<file path="config.mk">
export PLATFORM = asap7
export DESIGN_NAME = hazard_ctrl
export DESIGN_NICKNAME = d
export VERILOG_FILES = /design/src/rtl/hazard_ctrl.sv
export SDC_FILE = /design/constraint.sdc
export NUM_CORES = 1
export LEC_CHECK = 0
export ABC_AREA = 1
export BUFFER_PORTS_ARGS = -buffer_cell BUFx2_ASAP7_75t_R
export CAP_MARGIN = 25
export CELL_PAD_IN_SITES_DETAIL_PLACEMENT = 1
export CELL_PAD_IN_SITES_GLOBAL_PLACEMENT = 2
export CORE_AREA = 2 2 16.4 16.6
export CORNER = TC
export CTS_CLUSTER_DIAMETER = 10
export DETAILED_ROUTE_END_ITERATION = 7
export DIE_AREA = 0 0 18.4 18.6
export GPL_TIMING_DRIVEN = 1
export MAX_ROUTING_LAYER = M5
export PLACE_DENSITY = 0.86
export SYNTH_ARGS = -nofsm -noshare
export SYNTH_HDL_FRONTEND = slang
export SYNTH_SLANG_ARGS = --single-unit
</file>
<file path="constraint.sdc">
# times in ps, capacitances in fF
create_clock -name clk -period 670 [get_ports clk]
set_input_delay 67 -clock clk [delete_from_list [all_inputs] [get_ports clk]]
set_output_delay 67 -clock clk [all_outputs]
set_load 10 [all_outputs]
</file>
<file path="src/rtl/hazard_ctrl.sv">
// Central hazard controller for the 5-stage pipeline: load-use, ID-branch operand
// and MDU structural hazard detection, MDU occupancy countdown and perf counters.
module hazard_ctrl #(
  parameter int MULT_CYCLES = 5,
  parameter int DIV_CYCLES  = 10,
  parameter int CNT_W       = 4,
  parameter int PERF_W      = 32
) (
  input  logic              clk,
  input  logic              reset,
  input  logic [4:0]        rsD,
  input  logic [4:0]        rtD,
  input  logic              rs_use_idD,
  input  logic              rt_use_idD,
  input  logic              rs_use_exD,
  input  logic              rt_use_exD,
  input  logic              md_useD,
  input  logic              regwriteE,
  input  logic              memtoregE,
  input  logic [4:0]        writeregE,
  input  logic [1:0]        md_opE,
  input  logic              memtoregM,
  input  logic [4:0]        writeregM,
  input  logic              branch_takenD,
  input  logic              jumpD,
  output logic              stallF,
  output logic              stallD,
  output logic              flushD,
  output logic              flushE,
  output logic              md_busy,
  output logic [PERF_W-1:0] stall_cycles,
  output logic [PERF_W-1:0] flush_events
);

  localparam logic [CNT_W-1:0] MULT_LOAD = CNT_W'(MULT_CYCLES - 1);
  localparam logic [CNT_W-1:0] DIV_LOAD  = CNT_W'(DIV_CYCLES - 1);
  localparam logic [PERF_W-1:0] PERF_MAX = {PERF_W{1'b1}};

  logic [CNT_W-1:0]  cnt_r;
  logic [PERF_W-1:0] stall_cycles_r;
  logic [PERF_W-1:0] flush_events_r;
  logic              lw_stall_s;
  logic              br_stall_s;
  logic              md_stall_s;
  logic              md_start_s;
  logic              stall_s;
  logic              flush_d_s;

  // $0 is hardwired, so it never creates a dependency
  function automatic logic reg_match(input logic [4:0] src, input logic [4:0] dst);
    return (src == dst) && (dst != 5'd0);
  endfunction

  // Hazard detection; all controls are forced quiet while reset is held
  always_comb begin
    lw_stall_s = 1'b0;
    br_stall_s = 1'b0;
    md_stall_s = 1'b0;
    md_start_s = 1'b0;
    stall_s    = 1'b0;
    flush_d_s  = 1'b0;
    if (reset) begin
      stall_s   = 1'b0;
      flush_d_s = 1'b0;
    end else begin
      case (md_opE)
        2'b01:   md_start_s = 1'b1;
        2'b10:   md_start_s = 1'b1;
        default: md_start_s = 1'b0;
      endcase
      lw_stall_s = regwriteE && memtoregE &&
                   (((rs_use_idD || rs_use_exD) && reg_match(rsD, writeregE)) ||
                    ((rt_use_idD || rt_use_exD) && reg_match(rtD, writeregE)));
      br_stall_s = (rs_use_idD && reg_match(rsD, writeregE) && regwriteE) ||
                   (rt_use_idD && reg_match(rtD, writeregE) && regwriteE) ||
                   (rs_use_idD && reg_match(rsD, writeregM) && memtoregM) ||
                   (rt_use_idD && reg_match(rtD, writeregM) && memtoregM);
      md_stall_s = md_useD && ((cnt_r != {CNT_W{1'b0}}) || md_start_s);
      stall_s    = lw_stall_s || br_stall_s || md_stall_s;
      flush_d_s  = (branch_takenD || jumpD) && !stall_s;
    end
  end

  assign stallF = stall_s;
  assign stallD = stall_s;
  assign flushE = stall_s;
  assign flushD = flush_d_s;

  // MDU occupancy countdown; an op arriving while busy is ignored
  always_ff @(posedge clk) begin
    if (reset) begin
      cnt_r <= {CNT_W{1'b0}};
    end else if (cnt_r == {CNT_W{1'b0}}) begin
      case (md_opE)
        2'b01:   cnt_r <= MULT_LOAD;
        2'b10:   cnt_r <= DIV_LOAD;
        default: cnt_r <= {CNT_W{1'b0}};
      endcase
    end else begin
      cnt_r <= cnt_r - {{(CNT_W-1){1'b0}}, 1'b1};
    end
  end

  assign md_busy = !reset && (cnt_r != {CNT_W{1'b0}});

  // Saturating stall-cycle counter
  always_ff @(posedge clk) begin
    if (reset) begin
      stall_cycles_r <= {PERF_W{1'b0}};
    end else if (stall_s && (stall_cycles_r != PERF_MAX)) begin
      stall_cycles_r <= stall_cycles_r + {{(PERF_W-1){1'b0}}, 1'b1};
    end else begin
      stall_cycles_r <= stall_cycles_r;
    end
  end

  // Saturating flush-event counter
  always_ff @(posedge clk) begin
    if (reset) begin
      flush_events_r <= {PERF_W{1'b0}};
    end else if (flush_d_s && (flush_events_r != PERF_MAX)) begin
      flush_events_r <= flush_events_r + {{(PERF_W-1){1'b0}}, 1'b1};
    end else begin
      flush_events_r <= flush_events_r;
    end
  end

  // Counters read as zero for the whole time reset is asserted
  assign stall_cycles = reset ? {PERF_W{1'b0}} : stall_cycles_r;
  assign flush_events = reset ? {PERF_W{1'b0}} : flush_events_r;

endmodule

</file>
<file path="asap7_excerpts/config.mk">
# Some lines of asap7/config.mk
# The design's config.mk overrides what is set with ?=.
export DONT_USE_CELLS          = *x1p*_ASAP7* *xp*_ASAP7*
export DONT_USE_CELLS          += SDF* ICG*
export IO_PLACER_H             ?= M4
export IO_PLACER_V             ?= M5
export PLACE_DENSITY ?= 0.60
export MIN_ROUTING_LAYER       ?= M2
export MIN_CLK_ROUTING_LAYER   ?= M4
export MAX_ROUTING_LAYER       ?= M7
</file>
<file path="asap7_excerpts/tech.lef">
# Some lines of asap7/lef/asap7_tech_1x_201209.lef
LAYER M1
  TYPE ROUTING ;
  DIRECTION VERTICAL ;
  PITCH 0.036 ;
  WIDTH 0.018 ;
END M1
LAYER M2
  TYPE ROUTING ;
  DIRECTION HORIZONTAL ;
  WIDTH 0.018 ;
  PITCH 0.045 0.036 ;
END M2
LAYER M3
  TYPE ROUTING ;
  DIRECTION VERTICAL ;
  PITCH 0.036 ;
  WIDTH 0.018 ;
END M3
LAYER M4
  TYPE ROUTING ;
  DIRECTION HORIZONTAL ;
  PITCH 0.048 ;
  WIDTH 0.024 ;
END M4
LAYER M5
  TYPE ROUTING ;
  DIRECTION VERTICAL ;
  PITCH 0.048 ;
  WIDTH 0.024 ;
END M5
LAYER M6
  TYPE ROUTING ;
  DIRECTION HORIZONTAL ;
  PITCH 0.064 ;
  WIDTH 0.032 ;
END M6
LAYER M7
  TYPE ROUTING ;
  DIRECTION VERTICAL ;
  PITCH 0.064 ;
  WIDTH 0.032 ;
  TYPE ROUTING ;
  DIRECTION VERTICAL ;
END M7
# Some lines of asap7/lef/asap7sc7p5t_28_R_1x_220121a.lef
SITE asap7sc7p5t
  CLASS CORE ;
  SIZE 0.054 BY 0.270 ;
END asap7sc7p5t
</file>
<file path="asap7_excerpts/setRC.tcl">
# Some lines of asap7/setRC.tcl
# Resistance in kohm and capacitance in fF, per um of wire. Final timing uses extracted values instead.
set_layer_rc -layer M2 -resistance 4.62311E-02 -capacitance 1.84542E-01
set_layer_rc -layer M3 -resistance 3.63251E-02 -capacitance 1.53955E-01
set_layer_rc -layer M4 -resistance 2.03083E-02 -capacitance 1.89434E-01
set_layer_rc -layer M5 -resistance 1.93005E-02 -capacitance 1.71593E-01
set_layer_rc -layer M6 -resistance 1.18619E-02 -capacitance 1.76146E-01
set_layer_rc -layer M7 -resistance 1.25311E-02 -capacitance 1.47030E-01
set_wire_rc -signal -resistance 3.23151E-02 -capacitance 1.73323E-01
set_wire_rc -clock -resistance 5.13971E-02 -capacitance 1.44549E-01
</file>
<file path="asap7_excerpts/cells.lib">
/* Excerpt of the cell library that the flow read, with its values unchanged. Cells: for some kinds
   of gate, the type with the most instances after synthesis of the first run. It also covers part
   of the worst setup path after synthesis of the first run. Some of that path's arcs have their
   delay table, with only the index points near the path's slews and loads. Units and nominal
   conditions, the same in each file, are given once. Other cells, attributes and tables are
   omitted. */
/* asap7/lib/NLDM/asap7sc7p5t_AO_RVT_TT_nldm_211120.lib.gz */
library (asap7sc7p5t_AO_RVT_TT_nldm_211120) {
  delay_model : table_lookup;
  capacitive_load_unit (1,ff);
  leakage_power_unit : "1pW";
  time_unit : "1ps";
  voltage_unit : "1V";
  nom_temperature : 25;
  nom_voltage : 0.7;
  operating_conditions (PVT_0P7V_25C) {
    process : 1;
    temperature : 25;
    voltage : 0.7;
  }
  lu_table_template (delay_template_7x7_x1) {
    variable_1 : input_net_transition;
    variable_2 : total_output_net_capacitance;
  }
  cell (AOI21x1_ASAP7_75t_R) {
    area : 0.11664;
    pin (Y) {
      direction : output;
      function : "(!A1 * !B) + (!A2 * !B)";
      timing () {
        related_pin : "A1";
        timing_sense : negative_unate;
        timing_type : combinational;
        cell_rise (delay_template_7x7_x1) {
          index_1 ("5, 10, 20, 40");
          index_2 ("2.88, 5.76, 11.52");
          values ( \
            "18.4167, 29.631, 51.928", \
            "19.7324, 31.0021, 53.3398", \
            "22.2574, 33.635, 56.0495", \
            "27.066, 38.7575, 61.2457" \
          );
        }
      }
    }
    pin (A1) {
      direction : input;
      capacitance : 1.11252;
    }
    pin (A2) {
      direction : input;
      capacitance : 0.963289;
    }
    pin (B) {
      direction : input;
      capacitance : 1.13437;
    }
  }
}
/* asap7/lib/NLDM/asap7sc7p5t_INVBUF_RVT_TT_nldm_220122.lib.gz */
library (asap7sc7p5t_INVBUF_RVT_TT_nldm_211120) {
  lu_table_template (delay_template_7x7_x1) {
    variable_1 : input_net_transition;
    variable_2 : total_output_net_capacitance;
  }
  cell (BUFx2_ASAP7_75t_R) {
    area : 0.0729;
    pin (Y) {
      direction : output;
      function : "A";
      timing () {
        related_pin : "A";
        timing_sense : positive_unate;
        timing_type : combinational;
        cell_rise (delay_template_7x7_x1) {
          index_1 ("20, 40, 80");
          index_2 ("5.76, 11.52");
          values ( \
            "31.5351, 43.0399", \
            "37.1229, 48.6769", \
            "44.615, 56.2311" \
          );
        }
      }
    }
    pin (A) {
      direction : input;
      capacitance : 0.534279;
    }
  }
  cell (INVx1_ASAP7_75t_R) {
    area : 0.04374;
    leakage_power () {
      value : 51.1588;
    }
    pin (Y) {
      direction : output;
      function : "!A";
    }
    pin (A) {
      direction : input;
      capacitance : 0.619928;
    }
  }
  cell (INVx2_ASAP7_75t_R) {
    area : 0.05832;
    pin (Y) {
      direction : output;
      function : "!A";
      timing () {
        related_pin : "A";
        timing_sense : negative_unate;
        timing_type : combinational;
        cell_rise (delay_template_7x7_x1) {
          index_1 ("10, 20, 40");
          index_2 ("1.44, 2.88");
          values ( \
            "8.27935, 11.1874", \
            "11.0707, 14.8192", \
            "14.8689, 20.0835" \
          );
        }
      }
    }
    pin (A) {
      direction : input;
      capacitance : 1.19281;
    }
  }
}
/* asap7/lib/NLDM/asap7sc7p5t_OA_RVT_TT_nldm_211120.lib.gz */
library (asap7sc7p5t_OA_RVT_TT_nldm_211120) {
  lu_table_template (delay_template_7x7_x1) {
    variable_1 : input_net_transition;
    variable_2 : total_output_net_capacitance;
  }
  cell (OA21x2_ASAP7_75t_R) {
    area : 0.10206;
    pin (Y) {
      direction : output;
      function : "(A1 * B) + (A2 * B)";
      timing () {
        related_pin : "A1";
        timing_sense : positive_unate;
        timing_type : combinational;
        cell_rise (delay_template_7x7_x1) {
          index_1 ("5, 10, 20, 40");
          index_2 ("1.44, 2.88");
          values ( \
            "21.0349, 24.7127", \
            "22.5516, 26.2269", \
            "25.8528, 29.4723", \
            "31.4207, 35.1185" \
          );
        }
      }
    }
    pin (A1) {
      direction : input;
      capacitance : 0.554684;
    }
    pin (A2) {
      direction : input;
      capacitance : 0.584891;
    }
    pin (B) {
      direction : input;
      capacitance : 0.572654;
    }
  }
}
/* asap7/lib/NLDM/asap7sc7p5t_SEQ_RVT_TT_nldm_220123.lib */
library (asap7sc7p5t_SEQ_RVT_TT_nldm_220123) {
  lu_table_template (delay_template_7x7) {
    variable_1 : input_net_transition;
    variable_2 : total_output_net_capacitance;
  }
  cell (DFFHQNx1_ASAP7_75t_R) {
    area : 0.2916;
    leakage_power () {
      value : 229.737;
    }
    pin (QN) {
      direction : output;
      function : "IQN";
      timing () {
        related_pin : "CLK";
        timing_sense : non_unate;
        timing_type : rising_edge;
        cell_fall (delay_template_7x7) {
          index_1 ("5, 10");
          index_2 ("1.44, 2.88, 5.76, 11.52");
          values ( \
            "50.6291, 58.9449, 71.3712, 92.0028", \
            "52.3665, 60.6831, 73.1098, 93.7363" \
          );
        }
      }
    }
    pin (CLK) {
      direction : input;
      capacitance : 0.474736;
    }
    pin (D) {
      direction : input;
      capacitance : 0.558822;
    }
    ff (IQN,IQNN) {
      clocked_on : "CLK";
      next_state : "!D";
    }
  }
}
/* asap7/lib/NLDM/asap7sc7p5t_SIMPLE_RVT_TT_nldm_211120.lib.gz */
library (asap7sc7p5t_SIMPLE_RVT_TT_nldm_211120) {
  lu_table_template (delay_template_7x7_x1) {
    variable_1 : input_net_transition;
    variable_2 : total_output_net_capacitance;
  }
  cell (AND3x1_ASAP7_75t_R) {
    area : 0.08748;
    pin (Y) {
      direction : output;
      function : "(A * B * C)";
      timing () {
        related_pin : "A";
        timing_sense : positive_unate;
        timing_type : combinational;
        cell_fall (delay_template_7x7_x1) {
          index_1 ("5, 10, 20");
          index_2 ("0.72, 1.44, 2.88, 5.76");
          values ( \
            "13.8112, 16.4635, 21.3228, 30.7402", \
            "15.6351, 18.288, 23.1611, 32.5894", \
            "18.9512, 21.6271, 26.5199, 35.9318" \
          );
        }
      }
    }
    pin (A) {
      direction : input;
      capacitance : 0.589755;
    }
    pin (B) {
      direction : input;
      capacitance : 0.553015;
    }
    pin (C) {
      direction : input;
      capacitance : 0.55229;
    }
  }
  cell (NAND2x1_ASAP7_75t_R) {
    area : 0.08748;
    leakage_power () {
      value : 91.2355;
    }
    pin (Y) {
      direction : output;
      function : "(!A) + (!B)";
    }
    pin (A) {
      direction : input;
      capacitance : 0.990183;
    }
    pin (B) {
      direction : input;
      capacitance : 0.990331;
    }
  }
  cell (NAND2x2_ASAP7_75t_R) {
    area : 0.1458;
    pin (Y) {
      direction : output;
      function : "(!A) + (!B)";
      timing () {
        related_pin : "A";
        timing_sense : negative_unate;
        timing_type : combinational;
        cell_rise (delay_template_7x7_x1) {
          index_1 ("5, 10");
          index_2 ("5.76, 11.52");
          values ( \
            "19.0595, 30.568", \
            "20.89, 32.3737" \
          );
        }
      }
    }
    pin (A) {
      direction : input;
      capacitance : 1.92205;
    }
    pin (B) {
      direction : input;
      capacitance : 2.03952;
    }
  }
  cell (NOR2x1_ASAP7_75t_R) {
    area : 0.08748;
    leakage_power () {
      value : 82.0628;
    }
    pin (Y) {
      direction : output;
      function : "(!A * !B)";
    }
    pin (A) {
      direction : input;
      capacitance : 1.00136;
    }
    pin (B) {
      direction : input;
      capacitance : 1.01718;
    }
  }
}
</file>
==> Use of the excerpt's cells after synthesis of the first run <==
{ "synth_cell_usage": {"columns": ["cell", "count", "total_area_um2"], "rows": [
  ["NOR2x1", 145, 12.685],
  ["INVx1", 81, 3.543],
  ["DFFHQNx1", 68, 19.829],
  ["NAND2x1", 68, 5.949],
  ["AOI21x1", 39, 4.549],
  ["AND3x1", 16, 1.400],
  ["BUFx2", 16, 1.166],
  ["OA21x2", 14, 1.429],
  ["NAND2x2", 6, 0.875],
  ["INVx2", 6, 0.350],
  ["other types (24)", 217, 29.175],
  ["all cells", 676, 80.948]
]} }

==> Worst setup path after synthesis of the first run, arc by arc <==
Ideal clock, no wire load.
{ "synth_path_start": {"path_type": "reg2out", "launch_clock_arrival_ps": 0.0} }
{ "synth_arcs": {"columns": ["cell", "arc", "edge_in_out", "input_slew_ps", "fanout", "output_load_fF", "cell_delay_ps", "out_arrival_ps"], "rows": [
  ["DFFHQNx1", "CLK to QN", "rise to fall", 0.0, 3, 2.96, 57.5, 57.5],
  ["AND2x4", "B to Y", "fall to fall", 35.5, 5, 3.09, 28.7, 86.2],
  ["AND3x1", "A to Y", "fall to fall", 10.8, 2, 2.21, 21.1, 107.4],
  ["INVx2", "A to Y", "fall to rise", 18.2, 3, 2.13, 12.3, 119.7],
  ["OA21x2", "A1 to Y", "rise to rise", 14.0, 1, 1.19, 23.2, 142.9],
  ["INVx2", "A to Y", "rise to fall", 11.2, 1, 1.85, 8.3, 151.2],
  ["NAND2x2", "A to Y", "fall to rise", 8.9, 4, 5.77, 20.5, 171.7],
  ["INVx2", "A to Y", "rise to fall", 32.1, 3, 3.43, 16.8, 188.5],
  ["AOI21x1", "A1 to Y", "fall to rise", 18.6, 6, 6.57, 36.4, 224.9],
  ["BUFx4f", "A to Y", "rise to rise", 63.4, 12, 20.15, 48.9, 273.9],
  ["BUFx2", "A to Y", "rise to rise", 48.8, 1, 10.00, 47.3, 321.1]
]} }
{ "synth_capture": {"t_arrival_ps": 321.1, "required_ps": 603.0, "setup_slack_ps": 281.9} }

==> results of run 1 <==
[cell type report]
cell class              instances  area share
clock buffers                  13      0.0157
clock inverters                 1    0.000800
inverters                      88      0.0437
multi-input cells             495       0.600
flip-flops and latches         68       0.218
well taps                     106      0.0339
repair buffers                107      0.0880
[power by group through the flow]
stage               registers (mW)  clock network (mW)  logic (mW)
floorplan                    0.146                   0      0.0923
global placement             0.147                   0       0.105
detailed placement           0.147                   0       0.107
CTS                          0.142              0.0831       0.107
global route                 0.142              0.0866       0.111
finish                       0.142              0.0815       0.106
[through the flow]
stage	worst slack, ps	std cells	hold slack [ps]	power [mW]	cell area [µm²]
CTS	195	878	35.3	0.332	91.1
global placement	219	863	68.3	0.252	89.5
floorplan	282	676	64.9	0.238	80.9
finish	198	878	37.9	0.330	91.1
detailed placement	244	864	69.4	0.254	89.6
global route	181	878	34.9	0.340	91.1
[synthesized netlist by cell type, types with 4 or more instances]
library cell / number / area, µm²
INVx2: 6 / 0.350
NOR2x1: 145 / 12.7
XNOR2x2: 13 / 2.08
OR3x1: 11 / 0.962
AND4x1: 7 / 0.714
OA21x2: 14 / 1.43
NAND3x1: 35 / 5.61
BUFx2: 16 / 1.17
NOR3x1: 7 / 1.12
INVx1: 81 / 3.54
NAND2x1: 68 / 5.95
AO21x1: 11 / 0.962
XOR2x2: 32 / 5.13
BUFx3: 4 / 0.350
AND3x1: 16 / 1.40
NAND3x2: 4 / 1.17
AOI21x1: 39 / 4.55
DFFHQNx1: 68 / 19.8
OAI21x1: 49 / 5.72
NAND2x2: 6 / 0.875
AND2x2: 22 / 1.92
[kinds of logic (layout without fill, tap and decap cells)]
group                     after synthesis  count (layout)  synth area share
xor gates and xnor gates               45              45            0.0892
and+or+nand+nor                       335             335             0.427
AOI/OAI and AO/OA                     115             115             0.160
buffers and inverters                 113             209            0.0791
DFF                                    68              68             0.245
[worst max-delay path, stage by stage, from the launching register on]
cell	delay, ps
DFFHQNx1	66
AND2x4	30
AND3x1	22
INVx2	14
OA21x2	24
INVx2	8
NAND2x2	21
INVx2	18
AOI21x1	47
BUFx6f	39
BUFx2	43
[flip-flops by register name (all words and copies together) (netlist names)]
signal / cells
cnt_r: 4
stall_cycles_r: 32
flush_events_r: 32
[per-layer routing]
layer | track usage | vias to the layer above | wire length (µm)
M5 | 0.0143 | 0 | 59
M2 | 0.129 | 2997 | 707
M4 | 0.0315 | 69 | 141
M3 | 0.134 | 186 | 879
M6 | - | 0 | 0
M1 | - | 2315 | -
M7 | - | - | 0
[cell usage in the layout, fill, tap and decap left out]
master,count
AND2x4,1
BUFx4,10
XNOR2x2,13
OR2x2,2
BUFx2,102
NAND2x1,68
OA21x2,14
AOI22x1,1
OR3x1,11
BUFx3,3
AO21x1,11
NOR3x2,3
OAI21x1,49
BUFx6f,2
OA211x2,1
NAND3x1,35
AND2x2,22
OR4x1,3
INVx1,81
NOR3x1,7
INVx3,1
INVx2,6
AOI21x1,39
AND3x1,16
NAND2x2,6
NAND3x2,4
AND4x1,7
AND5x1,2
BUFx10,1
NOR2x2,3
BUFx4f,2
DFFHQNx1,68
NOR2x1,145
INVx4,1
XOR2x2,32
[worst paths after layout]
kind | startpoint | endpoint | slack [ps] | depth (start not counted)
min reg2reg | stall_cycles_r[29] | stall_cycles_r[29] | 71 | 2
min | md_opE[0] | cnt_r[0] | 38 | 3
max | cnt_r[0] | stallD | 198 | 10
max reg2reg | flush_events_r[1] | flush_events_r[3] | 260 | 10
==> metrics.md, run 1 <==
| Metric | Value |
|---|---|
| Peak VDD IR | `0.00118 V` |
| Final hold viol count | `0` |
| I/O Buffers | `102` |
| Setup TNS | `0 ps` |
| Synth Instances | `676` |
| Clock power frac | `0.247` |
| CORE AREA | `205 µm²` |
| Worst-margin pin slew | `253 ps` |
| CTS root buffer | `BUFx4` |
| Global-route wire length before repair | `2840 µm` |
| Largest net degree at the start of global routing | `93` |
| WP data required | `603 ps` |
| Clock slew at reported path FFs | `21 ps` |
| Width of the die | `18.4 µm` |
| Switching fraction of total power | `0.377` |
| CTS tree | `done` |
| Max_cap viols | `0` |
| Pwr dens | `3620 nW/µm²` |
| Share of layout cells above drive strength 1 | `0.297` |
| Via count | `5567` |
| Multi-input logic area | `54.7 µm²` |
| Area delta synth->final | `12.6%` |
| Post-CTS Setup Inserts | `0` |
| Die area | `342 µm²` |
| Grt ovf | `0` |
| Antenna diodes | `0` |
| Worst skew pair latency | `64 ps` |
| Clock skew | `3.96 ps` |
| Final setup vio count | `0` |
| Crit path arrival time | `405 ps` |
| DP HPWL | `1430 µm` |
| Cell Rows | `53` |
| Async set-reset flop share out of synthesis | `0` |
| Psw | `0.124 mW` |
| Die height | `18.6 µm` |
| First DRT Iteration DRCs | `52` |
| WS Path Type | `flop to primary output` |
| Mapped Nets | `710` |
| Final Cycle Share | `0.705` |
| Vias in the first global route | `5687` |
| Via/cell ratio | `6.34` |
| Final WL | `1790 µm` |
| Status | `completed` |
| Ports | `103` |
| Top_reg_cell synth | `DFFHQNx1` |
| Sequential share of power | `0.430` |
| Comb power frac | `0.323` |
| CTS resizes | `0` |
| Fin crit period | `472 ps` |
| Fillers | `1422` |
| Post-Syn Area | `80.9 µm²` |
| Initial Util | `0.395` |
| Hold WC Path Type | `primary input to flop` |
| GRT Util Overall | `0.0831` |
| Synthesized area per cell | `0.120 µm²` |
| Crit path launch type | `flop` |
| Gpl congestion | `0.582` |
| Post-synthesis register bit count | `68` |
| DRT Pass-1 Iters | `2` |
| Fin util | `0.445` |
| Detail Route Antenna Nets | `0` |
| Synth warn | `1` |
| CP Max Fanout | `11` |
| Post-synth cell types | `34` |
| Cts bufs inserted | `9` |
| Sequential Area | `19.8 µm²` |
| CTS H-tree lvls | `3` |
| Part of the Yosys area used for sequential elements | `0.245` |
| DRC Markers | `0` |
| Pleak | `79.2 nW` |
| RSZ-0062 raised after global routing | `no` |
| CTS sink cnt | `68` |
| Clock Path Buffers | `2` |
| CTS hold repair buffers | `0` |
| Pint | `0.205 mW` |
| Fmax | `2120 MHz` |
| Element type at the critical path end | `primary output` |
| Nets@finish | `803` |
| Slew HR | `0.209` |
| Final slew viol count | `0` |
| Mean routed wirelength per cell | `2.04 µm` |
Power figures use the tool's default switching activity.
==> run 2, diff against run 1 <==
==> config.mk (replaced) <==
export PLATFORM = asap7
export DESIGN_NAME = hazard_ctrl
export DESIGN_NICKNAME = d
export VERILOG_FILES = /design/src/rtl/hazard_ctrl.sv
export SDC_FILE = /design/constraint.sdc
export NUM_CORES = 1
export LEC_CHECK = 0
export ABC_AREA = 0
export BUFFER_PORTS_ARGS = -buffer_cell BUFx2_ASAP7_75t_R
export CAP_MARGIN = 25
export CELL_PAD_IN_SITES_DETAIL_PLACEMENT = 1
export CELL_PAD_IN_SITES_GLOBAL_PLACEMENT = 2
export CORE_AREA = 2 2 15.7 15.9
export CORNER = TC
export CTS_CLUSTER_DIAMETER = 10
export DETAILED_ROUTE_END_ITERATION = 7
export DIE_AREA = 0 0 17.7 17.9
export GPL_TIMING_DRIVEN = 1
export MAX_ROUTING_LAYER = M5
export PLACE_DENSITY = 0.78
export SYNTH_ARGS = -nofsm -noshare
export SYNTH_HDL_FRONTEND = slang
export SYNTH_SLANG_ARGS = --single-unit
==> constraint.sdc (replaced) <==
# times in ps, capacitances in fF
create_clock -name clk -period 490 [get_ports clk]
set_input_delay 49 -clock clk [delete_from_list [all_inputs] [get_ports clk]]
set_output_delay 49 -clock clk [all_outputs]
set_load 10 [all_outputs]
==> metrics.md, run 2 <==
| Metric | Value |
|---|---|
| WL M3 | `786 µm (-11%)` |
| Cts bufs inserted | `9 (unchanged)` |
| I/O Buffers | `102 (unchanged)` |
| Via count | `5112 (-8.2%)` |
| Part of the Yosys area used for sequential elements | `0.309 (+0.0644)` |
| Fin crit period | `430 ps` |
| Most common cell after layout, fill and taps aside | `BUFx2` |
| CTS resizes | `0 (unchanged)` |
| Pleak | `67.1 nW (-15%)` |
| Max_cap viols | `0 (unchanged)` |
| Slew HR | `0.512 (+0.303)` |
| CTS root buffer | `BUFx4` |
| Worst Setup SP | `cnt_r[0]` |
| Hold Path Stages | `2 (-1)` |
| First DRT Iteration DRCs | `97 (+87%)` |
| Area delta synth->final | `16.0%` |
| DP HPWL | `1280 µm (-10%)` |
| Final setup vio count | `0 (unchanged)` |
| Share of layout cells above drive strength 1 | `0.328 (+0.0318)` |
| Final hold viol count | `0 (unchanged)` |
| CP Max Fanout | `14 (+3)` |
| WP data required | `441 ps (-162 ps)` |
| Cell chain of the critical path | `AND3x1 > NAND2x1 > OA21x2 > OR4x1 > INVx1 > BUFx2` |
| Hold_sp | `reset` |
| Clock skew | `4.11 ps (+0.142 ps)` |
| Peak VDD IR | `0.00122 V (+3.4%)` |
| Die area | `317 µm² (-7.4%)` |
| Crit path launch type | `flop` |
| Ports | `103 (unchanged)` |
| Cells taking the most area after synthesis | `DFFHQNx1 31%, NOR2x1 12%, AO21x1 6.8%, XNOR2x2 5.3%, OR4x1 4.6%` |
| Largest net degree at the start of global routing | `39 (-58%)` |
| GRT Util Overall | `0.0826 (-0.000497)` |
| Crit path largest cell delay | `68 ps (+2 ps)` |
| Gpl congestion | `0.587 (+0.84%)` |
| CTS hold repair buffers | `0 (unchanged)` |
| Post-Syn Area | `64.1 µm² (-21%)` |
| Hold WC Path Type | `primary input to flop` |
| Fmax | `2330 MHz` |
| Mean routed wirelength per cell | `2.34 µm (+15%)` |
| R2r startpoint | `flush_events_r[0]` |
| Nets@finish | `644 (-20%)` |
| Worst-margin pin slew | `156 ps (-97.0 ps)` |
| Post-synthesis register bit count | `68 (unchanged)` |
| Clock slew at reported path FFs | `22 ps (about the same)` |
| Pwr dens | `5430 nW/µm² (+50%)` |
| DRT Pass-1 Iters | `2 (unchanged)` |
| Element type at the critical path end | `primary output` |
| Synth area leader | `DFFHQNx1` |
| Fillers | `1164 (-18%)` |
| Final Hold Slack | `23.1 ps (-14.8 ps)` |
| Crit path arrival time | `381 ps (-25 ps)` |
| Largest regs | `flush_events_r x32, stall_cycles_r x32, cnt_r x4` |
| Async set-reset flop share out of synthesis | `0 (unchanged)` |
| Setup TNS | `0 ps (unchanged)` |
| Most instantiated library cell after synthesis | `NOR2x1` |
| M4 WL | `167 µm (+18%)` |
| Global-route wire length before repair | `2620 µm (-7.9%)` |
| RSZ-0062 raised after global routing | `no` |
| Synth Instances | `522 (-23%)` |
| Die height | `17.9 µm (-3.8%)` |
| WS Path Type | `flop to primary output` |
| Post-synth cell types | `30 (-12%)` |
| Via/cell ratio | `7.15 (+13%)` |
| Synth warn | `1 (unchanged)` |
| Post-CTS Setup Inserts | `0 (unchanged)` |
| CTS sink cnt | `68 (unchanged)` |
| Detail Route Antenna Nets | `0 (unchanged)` |
| Worst skew pair latency | `63 ps (about the same)` |
| Width of the die | `17.7 µm (-3.8%)` |
| Post-route insts no fill | `715 (-19%)` |
| Status | `completed` |
| Vias in the first global route | `5085 (-11%)` |
| Grt ovf | `0 (unchanged)` |
| Final WL | `1670 µm (-6.6%)` |
| Commonest non-fill, non-tap cells in the layout | `105 x BUFx2, 90 x NOR2x1, 68 x DFFHQNx1` |
| Yosys top cell area share | `0.309 (+0.0644)` |
| Clock Path Buffers | `2 (unchanged)` |
| CORE AREA | `184 µm² (-10%)` |
| Synthesized area per cell | `0.123 µm² (+2.5%)` |
| Mapped Nets | `556 (-22%)` |
| Final Cycle Share | `0.877` |
| Top_reg_cell synth | `DFFHQNx1` |
| Top cells by count, synth | `90 x NOR2x1, 68 x DFFHQNx1, 50 x AO21x1, 33 x BUFx2` |
| Dpl cells | `699 (-19%)` |
| DRC Markers | `0 (unchanged)` |
| Antenna diodes | `0 (unchanged)` |
| Worst Reg-to-Reg Cells | `7 (-3)` |
| Fin util | `0.405 (-0.0402)` |
| CTS H-tree lvls | `3 (unchanged)` |
| CTS tree | `done` |
| Initial Util | `0.349 (-0.0464)` |
| Worst path slowest cell | `DFFHQNx1` |
| Cell Rows | `50 (-5.7%)` |
| M2 WL | `660 µm (-6.6%)` |
| Final slew viol count | `0 (unchanged)` |
## run 2: changes by cell type after synthesis, sizes merged, moves of 27 or more
| cell | before | now |
|---|---|---|
| INV | 88 | 27 |
| NAND2 | 74 | 13 |
| NOR2 | 148 | 90 |
| AO21 | 11 | 50 |
| NAND3 | 39 | 0 |
| AOI21 | 39 | 4 |
| OAI21 | 49 | 16 |
| XOR2 | 32 | 4 |
| OR4 | 3 | 30 |
## run 2: worst max-delay path, delay by kind of cell, from the launching register on
kind / cells / cell delay, ps
AND/OR/NAND/NOR: 3 / 109
flip-flops: 1 / 68
AO/OA/AOI/OAI: 1 / 32
buffers and inverters: 2 / 102
## run 2: logic make-up (layout without fill, tap and decap cells)
kind of cell / after synthesis / in the layout / synth area share
xor+xnor: 25 / 25 / 0.0626
buf+inv: 62 / 155 / 0.0605
compound gates: 106 / 106 / 0.180
flops: 68 / 68 / 0.309
simple gates: 261 / 261 / 0.387
## run 2: report_power, final
group	switching [mW]	leakage [nW]	internal (mW)
clock	0.0586	2.10	0.0616
sequential	0.00877	14.9	0.174
combinational	0.0641	50.1	0.0372
total	0.131	67.1	0.273
## run 2: routing by layer
metal	up-vias	part of all wire	GRT usage
M7	-	0	-
M6	0	0	-
M5	0	0.033	0.0220
M4	60	0.10	0.0337
M3	222	0.47	0.126
M2	2763	0.40	0.128
M1	2067	-	-
## run 2: area by class of cell
cell class                      instances  area, µm²  share of cell area
Timing Repair Buffer                  112       8.33               0.112
Tap cell                              100       2.92              0.0392
Multi-Input combinational cell        392       40.4               0.543
Clock buffer                           16       1.74              0.0233
Inverter                               27       1.18              0.0159
Sequential cell                        68       19.8               0.267
## run 2: through the flow
step | instance area, µm² | power (mW) | setup slack, ps
floorplan | 64.1 | 0.276 | 91.4
global placement | 72.6 | 0.291 | 77.1
detailed placement | 72.6 | 0.292 | 70.0
CTS | 74.4 | 0.408 | 55.8
global route | 74.4 | 0.419 | 42.4
finish | 74.4 | 0.404 | 60.2
## run 2: final timing paths
path / end / slack, ps
worst min register to register: stall_cycles_r[31] / 57
worst min-delay path: stall_cycles_r[31] / 23
worst max-delay path: flushD / 60
worst max register to register: flush_events_r[22] / 67
==> run 3, diff against run 2 <==
==> constraint.sdc (replaced) <==
# times in ps, capacitances in fF
create_clock -name clk -period 430 [get_ports clk]
set_input_delay 43 -clock clk [delete_from_list [all_inputs] [get_ports clk]]
set_output_delay 43 -clock clk [all_outputs]
set_load 10 [all_outputs]
==> metrics.md, run 3 (synthesized netlist as in run 2, its figures left out) <==
| Metric | Value |
|---|---|
| CP Max Fanout | `23 (+9)` |
| Hold WC Path Type | `primary input to flop` |
| Nets@finish | `650 (+0.93%)` |
| Worst skew pair latency | `64 ps (about the same)` |
| Vias in the first global route | `5174 (+1.8%)` |
| Final WL | `1670 µm (unchanged)` |
| Setup TNS | `0 ps (unchanged)` |
| Worst Reg-to-Reg Cells | `7 (unchanged)` |
| Worst reg2reg path endpoint | `flush_events_r[26]` |
| Clock skew | `4.71 ps (+0.601 ps)` |
| R2r startpoint | `flush_events_r[1]` |
| Hold Path Stages | `2 (unchanged)` |
| Pwr dens | `6010 nW/µm² (+11%)` |
| Clock Path Buffers | `2 (unchanged)` |
| Clock slew at reported path FFs | `22 ps (about the same)` |
| CTS root buffer | `BUFx4` |
| Most common cell after layout, fill and taps aside | `BUFx2` |
| DRC Markers | `0 (unchanged)` |
| WP data required | `387 ps (-54 ps)` |
| Die area | `317 µm² (unchanged)` |
| Area delta synth->final | `16.6%` |
| Setup WS post-layout | `17.0 ps (-43.2 ps)` |
| Pre-CTS setup slack | `37.0 ps (-33.0 ps)` |
| Detail Route Antenna Nets | `0 (unchanged)` |
| Status | `completed` |
| Grt ovf | `0 (unchanged)` |
| Element type at the critical path end | `primary output` |
| Fin util | `0.407 (+0.00183)` |
| Fillers | `1191 (+2.3%)` |
| I/O Buffers | `102 (unchanged)` |
| Final slew viol count | `0 (unchanged)` |
| DP HPWL | `1310 µm (+1.9%)` |
| GRT Util Overall | `0.0822 (-0.000366)` |
| CTS tree | `done` |
| Post-CTS Setup Inserts | `0 (unchanged)` |
| RSZ-0062 raised after global routing | `no` |
| Share of layout cells above drive strength 1 | `0.335 (+0.00649)` |
| Worst-margin pin slew | `169 ps (+13.3 ps)` |
| Ports | `103 (unchanged)` |
| Global-route wire length before repair | `2620 µm (+0.27%)` |
| Largest net degree at the start of global routing | `40 (+2.6%)` |
| CORE AREA | `184 µm² (unchanged)` |
| Reg2reg setup slack | `37 ps (-30 ps)` |
| CTS sink cnt | `68 (unchanged)` |
| Pleak | `67.8 nW (+1.1%)` |
| Commonest non-fill, non-tap cells in the layout | `102 x BUFx2, 90 x NOR2x1, 68 x DFFHQNx1` |
| First DRT Iteration DRCs | `110 (+13%)` |
| Width of the die | `17.7 µm (unchanged)` |
| Cell Rows | `50 (unchanged)` |
| WS Path Type | `flop to primary output` |
| Fmax | `2420 MHz` |
| Final setup vio count | `0 (unchanged)` |
| Antenna diodes | `0 (unchanged)` |
| Cts bufs inserted | `9 (unchanged)` |
| Final hold viol count | `0 (unchanged)` |
| Die height | `17.9 µm (unchanged)` |
| Max_cap viols | `0 (unchanged)` |
| Total power | `0.449 mW (+11%)` |
| Peak VDD IR | `0.00140 V (+14%)` |
| Mean routed wirelength per cell | `2.32 µm (-0.83%)` |
| Gpl congestion | `0.586 (-0.19%)` |
| Via/cell ratio | `7.13 (-0.25%)` |
| DRT Pass-1 Iters | `4 (+2)` |
| Largest regs | `flush_events_r x32, stall_cycles_r x32, cnt_r x4` |
| Hold_sp | `reset` |
| Fin crit period | `413 ps` |
| Final Cycle Share | `0.961` |
| Via count | `5142 (+0.59%)` |
| Crit path launch type | `flop` |
| Initial Util | `0.349 (unchanged)` |
| Hold Path Sink | `stall_cycles_r[31]` |
| Crit path arrival time | `370 ps (-11 ps)` |
| Slew HR | `0.471 (-0.0414)` |
| CTS H-tree lvls | `3 (unchanged)` |
| Final Hold Slack | `14.3 ps (-8.84 ps)` |
## run 3: layout make-up
class,instances,area (µm²),area share
Multi-Input combinational cell,392,40.4,0.541
Sequential cell,68,19.8,0.265
Timing Repair Buffer,118,8.92,0.119
Tap cell,100,2.92,0.0390
Clock buffer,12,1.18,0.0158
Inverter,27,1.18,0.0158
Clock inverter,4,0.292,0.00390
## run 3: power breakdown
part	total, mW	switching [mW]	internal, mW
sequential	0.207	0.00886	0.198
clock	0.121	0.0706	0.0501
combinational	0.121	0.0758	0.0456
## run 3: how the worst max path moves through the flow
stage	from	end	slack (ps)	cells after the start
floorplan	flush_events_r[0]	flush_events_r[22]	34	9
global placement	writeregE[1]	flushD	42	9
detailed placement	flush_events_r[2]	flush_events_r[26]	37	7
CTS	cnt_r[0]	flushD	6	7
global route	cnt_r[0]	flushD	3	7
finish	cnt_r[0]	flushD	17	7
## run 3: what timing repair did
action	in CTS	in global routing
resized for setup	0	1
setup endpoints to repair	0	1
hold buffers	0	0
endpoints found under the hold margin	0	0
## run 3: worst max-delay path: stages (launching register included)
cell and delay, ps:
DFFHQNx1 68, AND3x1 44, NAND2x1 26, OA21x2 33, OR4x1 40, INVx1 11
BUFx3 39, BUFx3 41
## run 3: through the flow
step / area (µm²) / cells
after floorplan: 64.1 / 522
after global placement: 73.2 / 705
after detailed placement: 73.2 / 705
after CTS: 74.7 / 721
after global routing: 74.7 / 721
final: 74.7 / 721
## run 3: layer usage
| layer | GRT usage | wire, µm | up-vias |
|---|---|---|---|
| M7 | - | 0 | - |
| M2 | 0.129 | 666 | 2786 |
| M6 | - | 0 | 0 |
| M5 | 0.0205 | 55 | 0 |
| M3 | 0.124 | 779 | 218 |
| M4 | 0.0344 | 169 | 59 |
| M1 | - | - | 2079 |
